File: src/rtl/machine_timer.sv
// machine_timer: memory-mapped RISC-V machine timer with one free-running
// 64-bit mtime and NUM_HARTS 64-bit mtimecmp comparators.
//
// Ports:
//   clk, rst        clock; asynchronous active-high reset
//   i_wb_stb/we     one access per strobed cycle, we=1 write
//   i_wb_sel        byte-lane enables for writes
//   i_wb_addr       byte offset; [11:2] selects the word, [1:0] ignored
//   i_wb_data       write data
//   o_wb_data       registered read data, held between reads
//   o_wb_ack        one-cycle acknowledge, one cycle after each strobe
//   i_time_halt     freezes mtime and the prescaler
//   o_timer_irq     per-hart registered (mtime >= mtimecmp[h])
//
// Word map: 0 mtime lo, 1 mtime hi, 2+2h mtimecmp[h] lo, 3+2h mtimecmp[h] hi.
//
// Optional build macro MTIME_LATCH_EN: a read of mtime lo snapshots mtime hi
// into a shadow register, and reads of mtime hi return that shadow so a
// lo-then-hi read pair is coherent across a carry.
module machine_timer #(
  parameter int unsigned NUM_HARTS = 2,
  parameter int unsigned PRESCALE  = 1,
  parameter logic [63:0] CMP_RESET = 64'hFFFF_FFFF_FFFF_FFFF
) (
  input  logic                 clk,
  input  logic                 rst,
  input  logic                 i_wb_stb,
  input  logic                 i_wb_we,
  input  logic [3:0]           i_wb_sel,
  input  logic [11:0]          i_wb_addr,
  input  logic [31:0]          i_wb_data,
  output logic [31:0]          o_wb_data,
  output logic                 o_wb_ack,
  input  logic                 i_time_halt,
  output logic [NUM_HARTS-1:0] o_timer_irq
);

  localparam int unsigned   PW         = (PRESCALE > 1) ? $clog2(PRESCALE) : 1;
  localparam logic [PW-1:0] PRESC_LAST = PW'(PRESCALE - 1);

  // Replace the bytes of old_v whose lane enable is set with those of new_v.
  function automatic logic [31:0] merge_lanes(input logic [31:0] old_v,
                                              input logic [31:0] new_v,
                                              input logic [3:0]  sel);
    logic [31:0] res;
    res = old_v;
    for (int k = 0; k < 4; k++) begin
      if (sel[k]) res[8*k +: 8] = new_v[8*k +: 8];
      else        res[8*k +: 8] = old_v[8*k +: 8];
    end
    return res;
  endfunction

  logic [63:0]          r_mtime;
  logic [PW-1:0]        r_presc;
  logic [63:0]          r_cmp [NUM_HARTS];
  logic [NUM_HARTS-1:0] r_irq;
  logic                 r_ack;
  logic [31:0]          r_rdata;

  logic [9:0]           w_word;
  logic                 w_rd;
  logic                 w_wr;
  logic                 w_mtime_lo_we;
  logic                 w_mtime_hi_we;
  logic                 w_tick;
  logic [NUM_HARTS-1:0] w_cmp_lo_we;
  logic [NUM_HARTS-1:0] w_cmp_hi_we;
  logic [31:0]          w_mtime_hi_rd;
  logic [31:0]          w_rdata;
  logic                 w_unused_addr;

  assign w_word        = i_wb_addr[11:2];
  assign w_unused_addr = ^i_wb_addr[1:0];
  assign w_rd          = i_wb_stb & ~i_wb_we;
  // A write with no lanes enabled changes nothing, so it must not
  // suppress the mtime increment either.
  assign w_wr          = i_wb_stb & i_wb_we & (|i_wb_sel);
  assign w_mtime_lo_we = w_wr & (w_word == 10'd0);
  assign w_mtime_hi_we = w_wr & (w_word == 10'd1);
  assign w_tick        = ~i_time_halt & (r_presc == PRESC_LAST);

  // Per-hart comparator write enables.
  always_comb begin
    w_cmp_lo_we = '0;
    w_cmp_hi_we = '0;
    for (int h = 0; h < NUM_HARTS; h++) begin
      w_cmp_lo_we[h] = w_wr & (w_word == 10'(2 + 2 * h));
      w_cmp_hi_we[h] = w_wr & (w_word == 10'(3 + 2 * h));
    end
  end

`ifdef MTIME_LATCH_EN
  logic [31:0] r_shadow;

  // Shadow of mtime hi, captured (pre-edge) by every read of mtime lo.
  always_ff @(posedge clk or posedge rst) begin
    if (rst)                          r_shadow <= 32'd0;
    else if (w_rd && w_word == 10'd0) r_shadow <= r_mtime[63:32];
    else                              r_shadow <= r_shadow;
  end

  assign w_mtime_hi_rd = r_shadow;
`else
  assign w_mtime_hi_rd = r_mtime[63:32];
`endif

  // Read mux; unmapped words read as zero.
  always_comb begin
    w_rdata = 32'd0;
    case (w_word)
      10'd0:   w_rdata = r_mtime[31:0];
      10'd1:   w_rdata = w_mtime_hi_rd;
      default: begin
        for (int h = 0; h < NUM_HARTS; h++) begin
          w_rdata = w_rdata
                  | ((w_word == 10'(2 + 2 * h)) ? r_cmp[h][31:0]  : 32'd0)
                  | ((w_word == 10'(3 + 2 * h)) ? r_cmp[h][63:32] : 32'd0);
        end
      end
    endcase
  end

  // Prescaler: counts 0..PRESCALE-1 while not halted; never reset by writes.
  always_ff @(posedge clk or posedge rst) begin
    if (rst)               r_presc <= PW'(0);
    else if (!i_time_halt) r_presc <= (r_presc == PRESC_LAST) ? PW'(0) : r_presc + PW'(1);
    else                   r_presc <= r_presc;
  end

  // mtime: a software write to either half takes priority and cancels the
  // increment (and any carry) for that cycle.
  always_ff @(posedge clk or posedge rst) begin
    if (rst) begin
      r_mtime <= 64'd0;
    end else if (w_mtime_lo_we || w_mtime_hi_we) begin
      r_mtime[31:0]  <= w_mtime_lo_we ? merge_lanes(r_mtime[31:0],  i_wb_data, i_wb_sel) : r_mtime[31:0];
      r_mtime[63:32] <= w_mtime_hi_we ? merge_lanes(r_mtime[63:32], i_wb_data, i_wb_sel) : r_mtime[63:32];
    end else if (w_tick) begin
      r_mtime <= r_mtime + 64'd1;
    end else begin
      r_mtime <= r_mtime;
    end
  end

  // mtimecmp registers with byte-lane writes.
  always_ff @(posedge clk or posedge rst) begin
    if (rst) begin
      for (int h = 0; h < NUM_HARTS; h++) r_cmp[h] <= CMP_RESET;
    end else begin
      for (int h = 0; h < NUM_HARTS; h++) begin
        r_cmp[h][31:0]  <= w_cmp_lo_we[h] ? merge_lanes(r_cmp[h][31:0],  i_wb_data, i_wb_sel) : r_cmp[h][31:0];
        r_cmp[h][63:32] <= w_cmp_hi_we[h] ? merge_lanes(r_cmp[h][63:32], i_wb_data, i_wb_sel) : r_cmp[h][63:32];
      end
    end
  end

  // Interrupts compare pre-edge mtime against pre-edge mtimecmp.
  always_ff @(posedge clk or posedge rst) begin
    if (rst) begin
      r_irq <= '0;
    end else begin
      for (int h = 0; h < NUM_HARTS; h++) r_irq[h] <= (r_mtime >= r_cmp[h]);
    end
  end

  // Bus response: ack every strobe one cycle later; data only moves on reads.
  always_ff @(posedge clk or posedge rst) begin
    if (rst) begin
      r_ack   <= 1'b0;
      r_rdata <= 32'd0;
    end else begin
      r_ack   <= i_wb_stb;
      r_rdata <= w_rd ? w_rdata : r_rdata;
    end
  end

  assign o_wb_ack    = r_ack;
  assign o_wb_data   = r_rdata;
  assign o_timer_irq = r_irq;

endmodule
File: config.mk
export PLATFORM = ihp-sg13g2
export DESIGN_NAME = machine_timer
export DESIGN_NICKNAME = d
export VERILOG_FILES = /design/src/rtl/machine_timer.sv
export SDC_FILE = /design/constraint.sdc
export NUM_CORES = 1
export LEC_CHECK = 0
export ABC_CLOCK_PERIOD_IN_PS = 8300
export BUFFER_PORTS_ARGS = -buffer_cell sg13g2_buf_2
export CAP_MARGIN = 20
export CORE_UTILIZATION = 25
export DETAILED_ROUTE_END_ITERATION = 8
export SYNTH_ARGS = -nofsm -noshare
export SYNTH_HDL_FRONTEND = slang
export SYNTH_SLANG_ARGS = --single-unit
File: constraint.sdc
create_clock -name clk -period 8.3 [get_ports clk]
set_clock_uncertainty 0.15 [all_clocks]
set_input_delay 0.83 -clock clk [delete_from_list [all_inputs] [get_ports clk]]
set_output_delay 0.83 -clock clk [all_outputs]
set_load 0.005 [all_outputs]
---- After elaboration in Yosys (flattened, before gate mapping) ----
Cells that the tools add are included.
cells by class
  add/sub/neg operators ................... 2
  multiply operators ...................... 0
  div/mod/pow operators ................... 0
  magnitude comparators ................... 2
  equal/unequal tests ..................... 11
  shifts and indexed selects .............. 0
  muxes and demuxes ....................... 14
  bitwise gates (word level) .............. 16
  reductions and logical operators ........ 28
operators by type and width
  kind                                                  number
  two-way mux 32 bit                                    6
  >= comparator 64 bit                                  2
  two-way mux 64 bit                                    2
  OR 32 bit                                             3
  adder 64 x 1 -> 64 bit, second input constant         1
  case mux 32 bit (2 select lines)                      1
  two-way mux 8 bit                                     4
  AND reduction 2 bit                                   16
  AND reduction 3 bit                                   8
  equality test 10 x 2 -> 1 bit, second input constant  2
  equality test 10 x 3 -> 1 bit, second input constant  2
  inequality test 2 bit, second input constant          6
  AND 1 bit                                             10
  equality test 10 x 1 -> 1 bit, second input constant  1
  zero test 10 bit                                      1
  OR reduction 4 bit                                    1
  inverter 1 bit                                        3
  nonzero test 2 bit                                    1
  adder 1 bit, second input constant                    1
  logical OR 1 bit                                      1
  two-way mux 1 bit                                     1
storage, ports and cells
  register bits after elaboration ......... 228
  latch bits .............................. 0
  bits in writable memories ............... 0
  ROM bits ................................ 0
  input port bits ......................... 53
  output and inout port bits .............. 35
  word-level logic and storage cells ...... 101
  memories kept ........................... 0

---- Depth between registers and ports, before layout ----
Gate-level depths: netlist of the first run.
  depth after elaboration ................. 6
  mapped depth ............................ 14
  depth with buffers taken out ............ 8

---- Worst setup path before layout of the first run ----
OpenSTA, ideal clock, no wires.
  kind .................................... input port to flip-flop
  start ................................... input port i_wb_addr[9]
  end ..................................... register r_mtime[41]
  library setup time ...................... 0.128 ns
  arrival time ............................ 2.148 ns
  required time ........................... 8.022 ns
  path slack .............................. 5.874 ns
  stages .................................. 12
  buffers on the path ..................... 5
  cells stage by stage .................... or4_1 nor4_1 buf_2 and4_1 buf_2 and2_1 buf_1 a21o_1 buf_2 buf_2 o21ai_1 a22oi_1
between the ends
  word-level cells in the longest chain between the ends .. 5
  elaborated cells between the ends (all ways) .. 10
  those cells by class .................... eq/ne: 3; mux: 1; bitwise: 2; reduce/logical: 4
ends and longest elaborated chain
  item                                                                          RTL line  RTL
  start, declared                                                               30        input logic [11:0] i_wb_addr,
  equality test 10 x 1 -> 1 bit or zero test 10 bit (tied branches)             80, 79
  AND 1 bit, on equally long branches                                           80, 79
  logical OR 1 bit                                                              136       end else if (w_mtime_lo_we || w_mtime_hi_we) begin
  inequality test 2 bit (no source line) or nonzero test 2 bit (tied branches)  n/a
  AND reduction 3 bit (no source line)                                          n/a
  end signal, assigned                                                          138       r_mtime[63:32] <= w_mtime_hi_we ? merge_lanes(r_mtime[63:32], i_wb_data, i_wb_sel) : r_mtime[63:32];
  end signal, assigned                                                          140       r_mtime <= r_mtime + 64'd1;
  end signal, assigned                                                          142       r_mtime <= r_mtime;
  end, declared                                                                 54        logic [63:0] r_mtime;
Parallel ways exist; a longest one is shown, timed or not.
A chain may end at the register's enable or synchronous reset.

---- Worst setup path in the final report of the first run ----
  start ................................... input port i_wb_addr[9]
  end ..................................... register r_mtime[29]
Same word-level chain as after synthesis.

==> reports/results.tsv, run 1 <==
metric	value	unit
Post-Syn Instances	1995	
wire length of the first global-routing pass	100000	um
Num CTS Buffers	38	
max_cap viols	0	
post-CTS sizing	0	
Cell Area, Synth	27170	sq um
status	finished clean	
Syn. warnings	1	
P per Cell Area	98.97	nW/um^2
Max Clock Freq	301.4	MHz
Initial Util	25.38	%
clk sink count	227	
ant diodes	0	
Static Leak	5020	nW
CP Cell Sequence	buf_2 -> or4_1 -> nor4_1 -> nand4_1 -> nor2_2 -> a21o_1 -> buf_1 -> buf_1 -> a21oi_1 -> a21oi_1	
sequential share of the synthesized area	40.94	%
min Tclk post-route	3.318	ns
gr usage total	6.497	%
CTS clock-pin slew for the worst setup and hold paths	0.02	ns
footprint of the multi-input gates	13120	sq um
area delta synth->final	5.583	%
first-pass iteration count of the detailed router	5	
Hold WC Path Type	flop to flop	
DRT iter0 DRCs	990	
post-DP HPWL	53590	um
CTS H-tree lvls	3	
DRT antenna net count	0	
Max stage delay on crit path	0.59	ns
worst rel slew slack	74.67	%
Die X	364.7	um
detailed-route via count	14070	
Final nets	2057	
DRC	0	
Peak VDD IR	2.396	mV
commonest non-fill, non-tap cell in the layout	o21ai_1	
commonest non-fill, non-tap cells in the layout	o21ai_1, nand2_1, dfrbpq_1, buf_1, a21oi_1	
well tap count	0	
worst-path fanout max	7	
hold buffer count at cts	0	
Setup Buffers After CTS	0	
pin count of the biggest net entering global routing	9	
GPL Wtd Cong	0.4844	
Remaining Overflow, GRT	0	
Sum Neg Setup Slack	0	ns
#FFs+latches synth	227	
Max Root-Sink Buffers	3	
Pins Over Slew Limit	0	
number of vias per cell	7.014	
Worst Path Required	8.28	ns
Distinct cells, synth	33	
storage element area	11120	sq um
pins over their fanout limit	0	
clock root buffer	buf_16	
Core ar.	107000	sq um
Hold Vio Cnt, Final	0	
Clk Latency, worst-skew pair	0.26	ns
initial antenna violation count	0	
CP Capture Type	flop	
TritonCTS clock tree	done	
syn nets	2048	
Layout Utilization	26.80	%
Top Ports	88	
Port Buf Inserts	85	
Site Rows	86	
critical path class	primary input to flop	
Die Y	364.7	um
Routed WL	67520	um
vias in the first global route	13594	
layout cell share with drive strength beyond 1	6.580	%
die footprint	133000	sq um
Least-Margin Pin Slew	0.6351	ns
mean post-synth cell area	13.62	sq um
fin crit share	39.97	%
wire length per cell	33.66	um
Worst Setup Start Kind	primary input	
filler instances	7371	
critical path's slowest cell	nand4_1	
final setup fails	0	
crit path DAT	3.30	ns
RSZ-0062 raised after global routing	no	
critical path, delay by kind of cell:
kind | cells | cell delay [ns]
buf+inv | 3 | 0.38
compound gates | 3 | 0.44
simple gates | 4 | 1.64
per-stage QoR:
stage	area (sq um)	worst slack, ns	cells	hold WS [ns]	power (mW)
global placement	26780	4.913	1964	0.1225	1.747
floorplan	27170	3.271	1995	0.1200	1.725
global route	28680	4.909	2006	0.1473	2.912
finish	28680	4.982	2006	0.1293	2.839
detailed placement	26780	4.890	1964	0.1263	1.748
CTS	28680	5.202	2006	0.1343	2.839
worst paths after layout:
kind                          startpoint       endpoint  slack [ns]  depth (start not counted)
setup / recovery            i_wb_addr[9]    r_mtime[29]        4.98                         10
hold / removal             o_wb_data[10]  o_wb_data[10]        0.13                          2
setup reg to reg             r_mtime[12]    r_mtime[63]        5.80                          8
hold reg to reg            o_wb_data[10]  o_wb_data[10]        0.13                          2
max in group asynchronous            rst      r_cmp[43]        5.91                          7
min in group asynchronous            rst    r_mtime[48]        0.80                          2
routing by layer:
| layer | wire, um | track usage, % |
|---|---|---|
| Metal4 | 2979 | 0.03798 |
| Metal2 | 33970 | 15.85 |
| Metal5 | 0 | 0 |
| Metal3 | 30570 | 10.56 |
Yosys cell counts:
library cell | count | area [sq um]
mux2_1 | 15 | 272.2
buf_8 | 10 | 235.9
o21ai_1 | 365 | 3311
a21o_1 | 23 | 292.1
or4_1 | 7 | 101.6
nor2_2 | 1 | 10.89
nand2b_1 | 38 | 344.7
and3_1 | 10 | 127.0
nor3_1 | 34 | 308.4
or2_1 | 26 | 235.9
nor2_1 | 101 | 733.0
and4_1 | 9 | 130.6
xnor2_1 | 44 | 638.7
buf_2 | 49 | 444.5
nand2_2 | 1 | 10.89
nor2b_1 | 39 | 353.8
nor4_2 | 1 | 21.77
nand3b_1 | 3 | 38.10
and2_1 | 26 | 235.9
nand2_1 | 284 | 2061
buf_4 | 9 | 130.6
buf_1 | 237 | 1720
a221oi_1 | 38 | 551.6
or3_1 | 4 | 50.80
a21oi_1 | 138 | 1252
nand4_1 | 30 | 326.6
nor3_2 | 2 | 32.66
nor4_1 | 19 | 206.8
nand3_1 | 37 | 335.7
inv_1 | 72 | 391.9
a22oi_1 | 70 | 759.4
xor2_1 | 26 | 377.4
dfrbpq_1 | 227 | 11120
where the power goes:
part / internal, mW / switching (mW) / total [mW]
sequential: 1.51 / 0.0304 / 1.54
combinational: 0.0706 / 0.124 / 0.195
clock: 0.736 / 0.359 / 1.10
total: 2.32 / 0.514 / 2.84
state kept, by name, summed over array words and instances (netlist names):
signal,count
o_timer_irq,2
o_wb_ack,1
o_wb_data,32
r_cmp,128
r_mtime,64
final cells by class:
cell class	instances	area share, %
Multi-Input combinational cell	1391	45.75
Sequential cell	227	38.77
Timing Repair Buffer	274	7.470
Clock buffer	42	6.642
Inverter	72	1.366
logic make-up after synthesis:
kind of cell	share of synthesized area [%]
xor+xnor	3.740
buf+inv	10.76
simple gates	20.86
compound gates	22.70
flops	40.94
mux	1.002
No activity file was read; power rests on OpenSTA's default activity.
==> inputs of run 2 (changes only) <==
- ABC_AREA: not set -> 1
- ABC_CLOCK_PERIOD_IN_PS: 8300 -> 3300
- clock period: 8.3 -> 3.3 ns (I/O delays scaled with it)
==> reports/results.tsv, run 2 <==
metric	value	unit
critical path class	flop to flop	
detailed-route via count	13891	
final setup fails	0	
Non-Filler Instances	2075	
Syn. warnings	1	
Design Power	7.738	mW
initial antenna violation count	0	
placed inst area	25920	sq um
count leader, synth	nand2_1	
pins over their fanout limit	0	
Sum Neg Setup Slack	0	ns
top post-synthesis cells by count	nand2_1, o21ai_1, inv_1	
total internal power	6.064	mW
Cell Area, Synth	25680	sq um
Layout Utilization	27.64	%
area delta synth->final	9.403	%
placed insts	2006	
DRC	0	
filler instances	6989	
Comb pwr share	11.6	%
Routed WL	66880	um
first-pass iteration count of the detailed router	5	
Initial Util	25.26	%
Worst Path Required	3.29	ns
synth top area cells	dfrbpq_1, nand2_1, o21ai_1, a22oi_1, inv_1	
Final nets	2126	
P_sw	1.669	mW
#FFs+latches synth	227	
Yosys top cell area share	43.31	%
Hold WC Path Type	primary input to flop	
Max Root-Sink Buffers	3	
syn nets	2022	
Static Leak	4714	nW
Post-Syn Instances	1969	
clock power share	35.8	%
min Tclk post-route	3.134	ns
die footprint	126400	sq um
fin crit share	94.96	%
worst rel slew slack	80.05	%
Top Ports	88	
CP Launch Point	r_mtime[1]	
Worst Setup Start Kind	flop	
hold_sp	i_wb_data[5]	
well tap count	0	
leading area contributor after synthesis	dfrbpq_1	
DRT iter0 DRCs	932	
pin count of the biggest net entering global routing	9	
CTS clock-pin slew for the worst setup and hold paths	0.03	ns
TritonCTS clock tree	done	
switch share	21.57	%
P per Cell Area	275.4	nW/um^2
pre-CTS setup slack	-0.04361	ns
Port Buf Inserts	85	
CTS H-tree lvls	3	
sequential share of the synthesized area	43.31	%
max reg flops	128	
hold slack final	0.1009	ns
Max Clock Freq	319.1	MHz
gr usage total	6.721	%
post-DP HPWL	53270	um
Least-Margin Pin Slew	0.5002	ns
prevailing post-synth register cell	dfrbpq_1	
Core ar.	101700	sq um
max_cap viols	0	
wire length of the first global-routing pass	98260	um
Remaining Overflow, GRT	0	
CP Capture Type	flop	
finished layout cell area	28100	sq um
Peak VDD IR	6.462	mV
status	finished clean	
Clk Latency, worst-skew pair	0.26	ns
Die Y	355.5	um
Die X	355.5	um
DRT antenna net count	0	
mean post-synth cell area	13.04	sq um
number of vias per cell	6.694	
vias in the first global route	13370	
Pins Over Slew Limit	0	
clock root buffer	buf_16	
GPL Wtd Cong	0.5206	
worst-path fanout max	6	
commonest non-fill, non-tap cell in the layout	nand2_1	
R2R Path Start	r_mtime[1]	
Num CTS Buffers	38	
post-route setup slack	0.1665	ns
crit path DAT	3.12	ns
Distinct cells, synth	33	
ant diodes	0	
largest register by flop count	r_cmp	
clk sink count	227	
wire length per cell	32.23	um
layout cell share with drive strength beyond 1	8.337	%
sequential power share	52.6	%
Site Rows	84	
Hold Vio Cnt, Final	0	
commonest non-fill, non-tap cells in the layout	nand2_1, o21ai_1, inv_1, dfrbpq_1, buf_1	
[run 2: cell count changes in the layout (fill, tap and decap cells not counted), moves of 26 or more]
cell     previous run  this run
xnor2_1            44        11
inv_1              72       229
a22oi_1            70       122
nand2_1           284       370
nor2_1            101       132
o21ai_1           365       266
or2_1              26         0
[run 2: worst paths after layout]
path | endpoint | depth (start not counted) | slack [ns]
max | r_mtime[62] | 23 | 0.17
min | r_cmp[101] | 2 | 0.10
max reg2reg | r_mtime[62] | 23 | 0.17
min reg2reg | r_cmp[53] | 2 | 0.13
max in group asynchronous | r_cmp[91] | 6 | 1.80
min in group asynchronous | r_cmp[66] | 2 | 0.27
[run 2: per-layer routing]
layer	GRT usage [%]	wire (um)
Metal2	14.45	29470
Metal3	12.49	34540
Metal4	0.03675	2805
Metal5	0	57
[run 2: logic make-up after synthesis]
family / after synthesis / synth area share (%)
AO/OA/AOI/OAI: 531 / 20.22
XOR/XNOR: 13 / 0.7349
buffers and inverters: 435 / 11.43
flip-flops: 227 / 43.31
AND/OR/NAND/NOR: 763 / 24.31
[run 2: final cells by class]
| type | instances | area, sq um | area share, % |
|---|---|---|---|
| Clock buffer | 42 | 1905 | 6.780 |
| Timing Repair Buffer | 262 | 2090 | 7.439 |
| Inverter | 237 | 1308 | 4.656 |
| Sequential cell | 227 | 11130 | 39.60 |
| Multi-Input combinational cell | 1307 | 11670 | 41.53 |
[run 2: power by group through the flow]
| stage | sequential [mW] | clock (mW) | combinational (mW) |
|---|---|---|---|
| 2_1_floorplan | 3.98 | 0 | 0.758 |
| 5_1_grt | 4.09 | 2.88 | 0.996 |
| 4_1_cts | 4.06 | 2.78 | 0.880 |
| 6_report | 4.07 | 2.77 | 0.895 |
| 3_5_place_dp | 4.09 | 0 | 0.872 |
| 3_3_place_gp | 4.09 | 0 | 0.870 |
[run 2: worst max-delay path: stages, from the launching register on]
cell and delay (ns):
dfrbpq_2 0.21, nand3_1 0.13, nor3_2 0.18, nand4_1 0.15, buf_2 0.12, nor3_2 0.15
nand4_1 0.15, buf_4 0.12, nor3_2 0.15, nand4_1 0.18, nor3_2 0.13, buf_2 0.11
nand2_2 0.09, nor2b_2 0.08, nand4_1 0.12, buf_2 0.12, nor2_2 0.06, nand4_1 0.10
buf_2 0.13, inv_4 0.04, nand3b_1 0.13, nand2_2 0.05, nand3_1 0.09, a21oi_2 0.07
[run 2: repair_timing]
action,in CTS,in global routing
setup endpoints to repair,3,24
hold buffers,1,0
endpoints found under the hold margin,1,0
gates resized for setup,0,12
setup buffers,2,24
pin swaps,1,17
